[src/rtl/wdt_pkg.sv]
// Shared definitions for the watchdog reset sequencer: state encoding and
// default timing constants that the watchdog and sequencer agree on.
package wdt_pkg;

  typedef enum logic [1:0] {
    ST_IDLE    = 2'd0,
    ST_ASSERT  = 2'd1,
    ST_RELEASE = 2'd2,
    ST_LOCKED  = 2'd3
  } wdt_state_e;

  // Default timing; the watchdog's own reload period lives alongside so both
  // blocks are tuned from one place.
  localparam int DEFAULT_HOLD_CYCLES   = 16;
  localparam int DEFAULT_STAGE_GAP     = 4;
  localparam int DEFAULT_NUM_STAGES    = 3;
  localparam int DEFAULT_MAX_RETRIES   = 3;
  localparam int DEFAULT_STABLE_CYCLES = 64;
  localparam int DEFAULT_WDT_PERIOD    = 1024;

  // Largest of three integers, used to size the shared timer.
  function automatic int max3(input int a, input int b, input int c);
    int m;
    m = (a > b) ? a : b;
    return (m > c) ? m : c;
  endfunction

  // Bits needed to hold values 0..v, never less than one.
  function automatic int count_width(input int v);
    return (v > 0) ? $clog2(v + 1) : 1;
  endfunction

endpackage

[src/rtl/wdt_reset_sequencer_if.sv]
// Signal bundle between the reset sequencer and its environment: the
// watchdog expiry and software clear come in, staged resets, the watchdog
// kick and status go out.
interface wdt_reset_sequencer_if
  import wdt_pkg::*;
#(
  parameter int NUM_STAGES = DEFAULT_NUM_STAGES,
  parameter int RETRY_W    = count_width(DEFAULT_MAX_RETRIES)
);

  logic                  wdt_timeout;
  logic                  clear_fault;
  logic [NUM_STAGES-1:0] sys_rst;
  logic                  wdt_kick;
  logic                  fault_lock;
  logic [RETRY_W-1:0]    retry_count;
  logic                  busy;

  // The sequencer side: consumes the watchdog expiry, produces resets.
  modport master (
    input  wdt_timeout,
    input  clear_fault,
    output sys_rst,
    output wdt_kick,
    output fault_lock,
    output retry_count,
    output busy
  );

  // The environment side: watchdog and software control.
  modport slave (
    output wdt_timeout,
    output clear_fault,
    input  sys_rst,
    input  wdt_kick,
    input  fault_lock,
    input  retry_count,
    input  busy
  );

endinterface

[src/rtl/wdt_reset_sequencer.sv]
// Turns a watchdog expiry into a held system reset that is released one
// stage at a time, kicks the watchdog while recovering, and escalates to a
// latched fault lock after too many back-to-back recoveries.
module wdt_reset_sequencer
  import wdt_pkg::*;
#(
  parameter int HOLD_CYCLES   = DEFAULT_HOLD_CYCLES,
  parameter int STAGE_GAP     = DEFAULT_STAGE_GAP,
  parameter int NUM_STAGES    = DEFAULT_NUM_STAGES,
  parameter int MAX_RETRIES   = DEFAULT_MAX_RETRIES,
  parameter int STABLE_CYCLES = DEFAULT_STABLE_CYCLES
) (
  input  logic                   clock,
  input  logic                   reset,
  wdt_reset_sequencer_if.master  seq
);

  localparam int TIMER_W = count_width(max3(HOLD_CYCLES, STAGE_GAP, STABLE_CYCLES));
  localparam int RETRY_W = count_width(MAX_RETRIES);

  localparam logic [TIMER_W-1:0]    HOLD_LAST   = TIMER_W'(HOLD_CYCLES - 1);
  localparam logic [TIMER_W-1:0]    GAP_LAST    = TIMER_W'(STAGE_GAP - 1);
  localparam logic [TIMER_W-1:0]    STABLE_END  = TIMER_W'(STABLE_CYCLES);
  localparam logic [TIMER_W-1:0]    TIMER_ONE   = TIMER_W'(1);
  localparam logic [RETRY_W-1:0]    RETRY_LIMIT = RETRY_W'(MAX_RETRIES);
  localparam logic [RETRY_W-1:0]    RETRY_ONE   = RETRY_W'(1);
  localparam logic [NUM_STAGES-1:0] ALL_ON      = {NUM_STAGES{1'b1}};
  localparam logic [NUM_STAGES-1:0] FIRST_DROP  = ALL_ON << 1;

  wdt_state_e            state_q, state_d;
  logic [TIMER_W-1:0]    timer_q, timer_d;
  logic [NUM_STAGES-1:0] mask_q, mask_d;
  logic [RETRY_W-1:0]    retry_q, retry_d;
  logic                  kick_q;
  logic                  lock_q;
  logic                  busy_q;

  logic [RETRY_W-1:0]    retry_base;
  logic                  can_retry;
  logic [NUM_STAGES-1:0] mask_shifted;

  // Software clear takes effect before any increment, so a clear and a
  // timeout in the same cycle leave the count at one.
  always_comb begin
    retry_base   = seq.clear_fault ? '0 : retry_q;
    can_retry    = (retry_base < RETRY_LIMIT);
    mask_shifted = mask_q << 1;
  end

  // Next-state logic: one shared timer is reloaded on every state change.
  always_comb begin
    state_d = state_q;
    timer_d = timer_q;
    mask_d  = mask_q;
    retry_d = retry_q;

    case (state_q)
      ST_ASSERT: begin
        mask_d = ALL_ON;
        if (timer_q == HOLD_LAST) begin
          timer_d = '0;
          mask_d  = FIRST_DROP;
          state_d = (FIRST_DROP == '0) ? ST_IDLE : ST_RELEASE;
        end else begin
          timer_d = timer_q + TIMER_ONE;
        end
      end

      ST_RELEASE: begin
        retry_d = retry_base;
        if (seq.wdt_timeout) begin
          timer_d = '0;
          mask_d  = ALL_ON;
          if (can_retry) begin
            retry_d = retry_base + RETRY_ONE;
            state_d = ST_ASSERT;
          end else begin
            state_d = ST_LOCKED;
          end
        end else if (timer_q == GAP_LAST) begin
          timer_d = '0;
          mask_d  = mask_shifted;
          if (mask_shifted == '0) begin
            state_d = ST_IDLE;
          end
        end else begin
          timer_d = timer_q + TIMER_ONE;
        end
      end

      ST_IDLE: begin
        mask_d  = '0;
        retry_d = retry_base;
        if (seq.wdt_timeout) begin
          timer_d = '0;
          mask_d  = ALL_ON;
          if (can_retry) begin
            retry_d = retry_base + RETRY_ONE;
            state_d = ST_ASSERT;
          end else begin
            state_d = ST_LOCKED;
          end
        end else if (timer_q != STABLE_END) begin
          timer_d = timer_q + TIMER_ONE;
          if (timer_d == STABLE_END) begin
            retry_d = '0;
          end
        end
      end

      ST_LOCKED: begin
        mask_d  = ALL_ON;
        timer_d = '0;
        if (seq.clear_fault) begin
          retry_d = '0;
          state_d = ST_ASSERT;
        end
      end

      default: begin
        state_d = ST_ASSERT;
        timer_d = '0;
        mask_d  = ALL_ON;
        retry_d = '0;
      end
    endcase
  end

  // State, timer, stage mask and registered status outputs.
  always_ff @(posedge clock) begin
    if (reset) begin
      state_q <= ST_ASSERT;
      timer_q <= '0;
      mask_q  <= ALL_ON;
      retry_q <= '0;
      kick_q  <= 1'b1;
      lock_q  <= 1'b0;
      busy_q  <= 1'b1;
    end else begin
      state_q <= state_d;
      timer_q <= timer_d;
      mask_q  <= mask_d;
      retry_q <= retry_d;
      kick_q  <= (state_d == ST_ASSERT) || (state_d == ST_LOCKED);
      lock_q  <= (state_d == ST_LOCKED);
      busy_q  <= (state_d != ST_IDLE);
    end
  end

  assign seq.sys_rst     = mask_q;
  assign seq.wdt_kick    = kick_q;
  assign seq.fault_lock  = lock_q;
  assign seq.retry_count = retry_q;
  assign seq.busy        = busy_q;

endmodule

[src/flat_wrapper.sv]
// flat-port wrapper written by rule: the top's interface ports become plain ports
module wdt_reset_sequencer_flat import wdt_pkg::*;
#(
  parameter int HOLD_CYCLES   = DEFAULT_HOLD_CYCLES,
  parameter int STAGE_GAP     = DEFAULT_STAGE_GAP,
  parameter int NUM_STAGES    = DEFAULT_NUM_STAGES,
  parameter int MAX_RETRIES   = DEFAULT_MAX_RETRIES,
  parameter int STABLE_CYCLES = DEFAULT_STABLE_CYCLES
)
  (clock, reset, seq_wdt_timeout, seq_clear_fault, seq_sys_rst, seq_wdt_kick, seq_fault_lock, seq_retry_count, seq_busy);
  wdt_reset_sequencer_if #(.NUM_STAGES(NUM_STAGES), .RETRY_W(2)) seq_i ();
  input  logic clock;
  input  logic reset;
  input wire logic [$bits(seq_i.wdt_timeout)-1:0] seq_wdt_timeout;
  input wire logic [$bits(seq_i.clear_fault)-1:0] seq_clear_fault;
  output wire logic [$bits(seq_i.sys_rst)-1:0] seq_sys_rst;
  output wire logic [$bits(seq_i.wdt_kick)-1:0] seq_wdt_kick;
  output wire logic [$bits(seq_i.fault_lock)-1:0] seq_fault_lock;
  output wire logic [$bits(seq_i.retry_count)-1:0] seq_retry_count;
  output wire logic [$bits(seq_i.busy)-1:0] seq_busy;
  assign seq_i.wdt_timeout = seq_wdt_timeout;
  assign seq_i.clear_fault = seq_clear_fault;
  assign seq_sys_rst = seq_i.sys_rst;
  assign seq_wdt_kick = seq_i.wdt_kick;
  assign seq_fault_lock = seq_i.fault_lock;
  assign seq_retry_count = seq_i.retry_count;
  assign seq_busy = seq_i.busy;
  wdt_reset_sequencer #(.HOLD_CYCLES(HOLD_CYCLES), .STAGE_GAP(STAGE_GAP), .NUM_STAGES(NUM_STAGES), .MAX_RETRIES(MAX_RETRIES), .STABLE_CYCLES(STABLE_CYCLES)) u_core (.clock(clock), .reset(reset), .seq(seq_i));
endmodule
[config.mk]
export PLATFORM = ihp-sg13g2
export DESIGN_NAME = wdt_reset_sequencer_flat
export DESIGN_NICKNAME = d
export VERILOG_FILES = /design/src/rtl/wdt_pkg.sv /design/src/rtl/wdt_reset_sequencer_if.sv /design/src/rtl/wdt_reset_sequencer.sv /design/src/flat_wrapper.sv
export SDC_FILE = /design/constraint.sdc
export NUM_CORES = 1
export LEC_CHECK = 0
export BUFFER_PORTS_ARGS = -buffer_cell sg13g2_buf_4
export CAP_MARGIN = 20
export CELL_PAD_IN_SITES_DETAIL_PLACEMENT = 0
export CELL_PAD_IN_SITES_GLOBAL_PLACEMENT = 1
export CORE_AREA = 17 17 80 83
export CTS_CLUSTER_DIAMETER = 200
export DETAILED_ROUTE_END_ITERATION = 8
export DIE_AREA = 0 0 97 100
export GPL_ROUTABILITY_DRIVEN = 0
export PLACE_DENSITY = 0.83
export SETUP_SLACK_MARGIN = 0.4
export SYNTH_ARGS = -nofsm -noshare
export SYNTH_HDL_FRONTEND = slang
export SYNTH_SLANG_ARGS = --single-unit
[constraint.sdc]
create_clock -name clock -period 1.05 [get_ports clock]
set_clock_uncertainty 0.2 [all_clocks]
set_input_delay 0.105 -clock clock [delete_from_list [all_inputs] [get_ports clock]]
set_output_delay 0.105 -clock clock [all_outputs]
set_load 0.1 [all_outputs]
==> results of run 1 <==
-- what timing repair did --
item,CTS,global route
setup endpoints to repair,24,24
setup buffers,4,4
resized for setup,16,14
pin swaps,6,9
endpoints found under the hold margin,4,4
-- power breakdown --
part,switching (W),internal (W)
logic,0.0000342,0.0000391
clock network,0.000153,0.000126
registers,0.00000415,0.000808
-- registers in the layout (all words and copies together), names as in the netlist --
name / flops
u_core.seq.busy: 1
u_core.seq.fault_lock: 1
u_core.seq.retry_count: 2
u_core.seq.sys_rst: 3
u_core.seq.wdt_kick: 1
u_core.state_q: 1
u_core.timer_q: 7
-- cell usage in the layout, fill, tap and decap left out, drive strengths merged --
| master | Yosys | layout |
|---|---|---|
| or3 | 3 | 3 |
| or4 | 1 | 1 |
| a21o | 5 | 5 |
| a221oi | 2 | 2 |
| nor2b | 2 | 2 |
| nor2 | 8 | 8 |
| nor3 | 5 | 5 |
| xnor2 | 1 | 1 |
| and3 | 1 | 1 |
| or2 | 2 | 2 |
| o21ai | 4 | 4 |
| nand3 | 3 | 3 |
| nor4 | 2 | 2 |
| nand4 | 1 | 1 |
| a21oi | 3 | 3 |
| inv | 5 | 5 |
| nand2b | 4 | 4 |
| nand3b | 1 | 1 |
| tiehi | 1 | 16 |
| a22oi | 1 | 1 |
| mux2 | 2 | 2 |
| nand2 | 9 | 9 |
| dfrbpq | 16 | 16 |
| and4 | 1 | 1 |
| buf | 2 | 48 |
| xor2 | 3 | 3 |
-- final timing paths --
| path | endpoint | cells after the start |
|---|---|---|
| min reg2reg | u_core.timer_q[0] | 2 |
| max | u_core.seq.sys_rst[1] | 4 |
| min | u_core.state_q[1] | 2 |
| max reg2reg | u_core.seq.sys_rst[1] | 4 |
-- cell type report --
class / instances / share of cell area [%]
Sequential cell: 16 / 33.7
Multi-Input combinational cell: 64 / 30.2
Timing Repair Buffer: 40 / 27.4
Tie cell: 16 / 4.84
Clock buffer: 8 / 2.80
Inverter: 5 / 1.13
-- kinds of logic after synthesis --
family	after synthesis	synth area share, %
simple gates	43	27.0
mux	2	2.42
compound gates	15	11.1
other cells	1	0.484
flops	16	52.2
buf+inv	7	2.90
xor+xnor	4	3.87
-- stage by stage --
stage	hold slack (ns)	cell area (um^2)	cells
after floorplan	-0.0423	1660	103
after global placement	0.0421	1970	133
after detailed placement	0.0428	1970	133
after CTS	-0.162	2270	145
after global routing	-0.179	2400	149
final	-0.159	2400	149
-- layer usage --
layer | wire (um) | part of all wire, % | track usage [%] | vias up
Metal1 | - | - | - | 421
Metal2 | 1530 | 56 | 12.4 | 334
Metal3 | 1140 | 42 | 6.38 | 14
Metal4 | 70 | 2.6 | 0 | 0
Metal5 | 0 | 0 | 0 | -
==> flow_summary.ini, run 1 <==
[floorplanning]
die_height_um = 100
full_die_area_mm2 = 0.00970
die_width_um = 97
rows = 16
pin_count = 12
floorplan.initialDensity_pct = 39.8
design.core.area_mm2 = 0.00377
tap-cell-count = 0

[clock_network]
insertion_delay_ns = 0.19
tritoncts_num_sinks = 16
cts_htree_levels = 2
tritoncts = built
cts_root_buf = sg13g2_buf_2
numCtsBuffers = 5
clk_pin_slew_ns = 0.06
clock_path_buffers = 2

[status]
failed_checks = negative hold slack, negative setup slack
outcome = finished, violations left

[routing]
drc = 0
ant_nets = 0
vias = 769
routed_wire_length_per_instance_um = 18.4
drt_iter0_markers = 45
via_density_per_instance = 5.16
wirelength_um = 2740
firstDrtPassIters = 4

[yosys]
flip_flop_cell_with_the_highest_count_after_synthesis = sg13g2_dfrbpq_1
syn_area_mm2 = 0.00150
synth-seq-area-share_pct = 52.2
synth_top_area_cell = sg13g2_dfrbpq_1
postSynthCellCount = 88
netlist_top_cells_count = sg13g2_dfrbpq_1, sg13g2_nand2_1, sg13g2_nor2_1
synth_area_leaders = sg13g2_dfrbpq_1, sg13g2_nand2_1, sg13g2_a21o_1
syn-mean-instance-area_um2 = 17.1
yosysWarningCount = 1
netlist-cell-type-count = 29
yosys.cell_count.top_type = sg13g2_dfrbpq_1
yosysTopAreaCellShare_pct = 52.2
postSynthRegisterBits = 16

[timing]
top_achievable_clock_speed_mhz = 841
fanout_violations = 0
final.setup.tns_ns = -1.11
timing.final.crit_period_ns = 1.19
timing.final.hold_violations = 4
maxSlewHeadroom_pct = 93.0
pins_over_slew_limit = 0
rsz_0062_raised_after_global_routing = true
min_period_over_period_pct = 113
tightestPinTransition_ns = 0.175
fin_hold_ws_ns = -0.159
worst_slack_ns = -0.139
finalSetupViolCount = 12

[critical_path]
worstPathMaxFanout = 4
start_kind = flop
slowest_delay_ns = 0.23
worstPathArrival_ns = 1.07
path_cells = or4_1 -> nor3_2 -> mux2_1 -> a21o_1
rrSetupSlack_ns = -0.14
worstSetupStartpoint = u_core.timer_q[2]
crit_path_end_kind = flop
cpMaxStageDelayCell = sg13g2_or4_1
critical_path_buffers_and_inverters = 0
required_worst_endpoint_ns = 0.93
timing.rr.start = u_core.timer_q[2]
crit_family = simple AND/OR/NAND/NOR gates
criticalPathCategory = reg2reg

[finish]
net_total_in_the_final_layout = 152
regArea_um2 = 809
final_util_pct = 63.6
area_growth_syn_to_layout_pct = 60.0
fillers = 178
antennaDiodeCount = 0
drive_above_1_share_pct = 36.2
multi_input_comb_area_um2 = 724

[power_and_ir_drop]
power.static_leakage_nw = 109
power-per-cell-area_mw_per_mm2 = 485
total_power_w = 0.00116
irDropWorstVdd_uv = 4790

[run]
max_cap_viol_count = 0

[grt]
grt_first_pass_wirelength_um = 4450
grt_start_max_net_pins = 7
antenna_violations_before_repair = 0
via_count_of_the_first_global_routing_pass = 758
grt_remaining_overflow = 0
grt_usage_pct = 4.46

[hold_path]
hold_path_startpoint = reset
worst_hold_path_type = in2reg

[placement]
place_hpwl_um = 2020
port_buffers = 11
preCtsSetupSlack_ns = -0.116
Power figures use the tool's default switching activity.
==> inputs of run 2 (changes only) <==
Settings changed: CELL_PAD_IN_SITES_DETAIL_PLACEMENT 0 to 1.
==> flow_summary.ini, run 2 (synthesis results as in run 1) <==
[status]
outcome = finished, violations left
failed_checks = negative hold slack, negative setup slack

[finish]
antennaDiodeCount = 0
final_common_cell = sg13g2_buf_1
net_total_in_the_final_layout = 153
drive_above_1_share_pct = 35.3
area_growth_syn_to_layout_pct = 58.2
regMostFlops = u_core.timer_q
largest_reg_flops = 7
final_util_pct = 62.9
layout_common_cells = sg13g2_buf_1, sg13g2_tiehi, sg13g2_buf_2, sg13g2_dfrbpq_2, sg13g2_nand2_1

[timing]
maxSlewHeadroom_pct = 92.6
timing.final.hold_violations = 4
top_achievable_clock_speed_mhz = 803
fanout_violations = 0
rsz_0062_raised_after_global_routing = true
timing.final.crit_period_ns = 1.25
worst_slack_ns = -0.195
min_period_over_period_pct = 119
pins_over_slew_limit = 0
tightestPinTransition_ns = 0.186
finalSetupViolCount = 12
fin_hold_ws_ns = -0.164

[routing]
routed_wire_length_per_instance_um = 25.4
drt-metal2-wl_um = 2250
via_density_per_instance = 5.57
ant_nets = 0
vias = 836
firstDrtPassIters = 4
wirelength_um = 3800
routed-wl-metal3_um = 1460
drt_iter0_markers = 25
drc = 0
metal4WireLength_um = 82

[grt]
via_count_of_the_first_global_routing_pass = 882
grt_first_pass_wirelength_um = 6030
grt_remaining_overflow = 0
grt_usage_pct = 6.12
grt_start_max_net_pins = 7
antenna_violations_before_repair = 0

[run]
max_cap_viol_count = 0

[floorplanning]
pin_count = 12
floorplan.initialDensity_pct = 39.8
die_height_um = 100
rows = 16
tap-cell-count = 0
full_die_area_mm2 = 0.00970
die_width_um = 97
design.core.area_mm2 = 0.00377

[power_and_ir_drop]
internal_power_w = 0.000973
share_clk_of_total_power_pct = 24.0
power.sequential.fraction_pct = 69.3
total_power_w = 0.00117
power-per-cell-area_mw_per_mm2 = 494
irDropWorstVdd_uv = 4150
power.share.switching_pct = 16.9
share_comb_of_total_power_pct = 6.6
p_switching_w = 0.000198
power.static_leakage_nw = 89.7

[clock_network]
insertion_delay_ns = 0.20
cts_htree_levels = 2
clock_path_buffers = 2
tritoncts = built
cts_root_buf = sg13g2_buf_2
clk_pin_slew_ns = 0.06
tritoncts_num_sinks = 16
numCtsBuffers = 5

[critical_path]
start_kind = flop
required_worst_endpoint_ns = 0.93
timing.rr.start = u_core.timer_q[2]
crit_path_end_kind = flop
worstPathMaxFanout = 4
criticalPathCategory = reg2reg
worstSetupStartpoint = u_core.timer_q[2]
worstPathArrival_ns = 1.13

[placement]
port_buffers = 11
place_hpwl_um = 2290

[hold_path]
worst_hold_path_type = in2reg
hold_path_startpoint = reset
==> run 2: changes by cell type in the layout (fill, tap and decap cells not counted) <==
cell	change
sg13g2_buf_4	+1
sg13g2_dfrbpq_2	-1
sg13g2_nor2_2	+1
sg13g2_a21oi_1	+1
sg13g2_buf_1	+1
sg13g2_nor2_1	-1
sg13g2_buf_16	-1
sg13g2_dfrbpq_1	+1
sg13g2_a21oi_2	-1
==> run 2: layer usage <==
layer   GRT usage (%)  vias up  share of wire [%]
Metal5              0        -               0.29
Metal4              0        2                2.2
Metal3           8.32       22                 38
Metal2           17.6      386                 59
Metal1              -      426                  -
==> run 2: what timing repair did <==
item                       4_1_cts  5_1_grt
setup buffers                    7        2
resized for setup               22        6
hold endpoints to repair         4        4
pin swaps                       13        4
setup endpoints to repair       24       24
==> run 2: path summary, 6_finish.rpt <==
check | end | slack, ns | cells past startpoint
worst max-delay path | u_core.seq.sys_rst[1] | -0.20 | 4
worst min-delay path | u_core.state_q[1] | -0.16 | 2
worst max register to register | u_core.seq.sys_rst[1] | -0.20 | 4
worst min register to register | u_core.timer_q[0] | 0.17 | 2
==> run 2: area by class of cell <==
class	instances	area, um^2
Clock buffer	8	67.1
Fill cell	244	1400
Inverter	5	27.2
Multi-Input combinational cell	64	722
Sequential cell	16	807
Tie cell	16	116
Timing Repair Buffer	41	633
==> run 2: power by group through the flow <==
stage / Combinational [W] / Clock, W / Sequential (W)
after floorplan: 0.0000271 / 0 / 0.000827
after global placement: 0.0000546 / 0 / 0.000824
after detailed placement: 0.0000576 / 0 / 0.000824
after CTS: 0.0000687 / 0.000286 / 0.000811
after global routing: 0.0000866 / 0.000325 / 0.000810
final: 0.0000779 / 0.000281 / 0.000812
==> run 2: critical path, cell delays in order (launching register included) <==
cell	delay, ns
sg13g2_dfrbpq_2	0.20
sg13g2_or4_1	0.23
sg13g2_nor3_2	0.17
sg13g2_mux2_1	0.22
sg13g2_a21o_1	0.11
==> run 2: metrics by stage <==
step / setup TNS (ns) / worst slack [ns] / hold WS [ns] / cell area, um^2 / cells
after detailed placement: -0.875 / -0.130 / 0.0410 / 1970 / 133
after CTS: -1.02 / -0.145 / -0.171 / 2290 / 148
after global placement: -0.681 / -0.0963 / 0.0421 / 1970 / 133
after global routing: -2.30 / -0.247 / -0.188 / 2370 / 150
final: -1.50 / -0.195 / -0.164 / 2370 / 150
after floorplan: -0.361 / -0.115 / -0.0423 / 1660 / 103
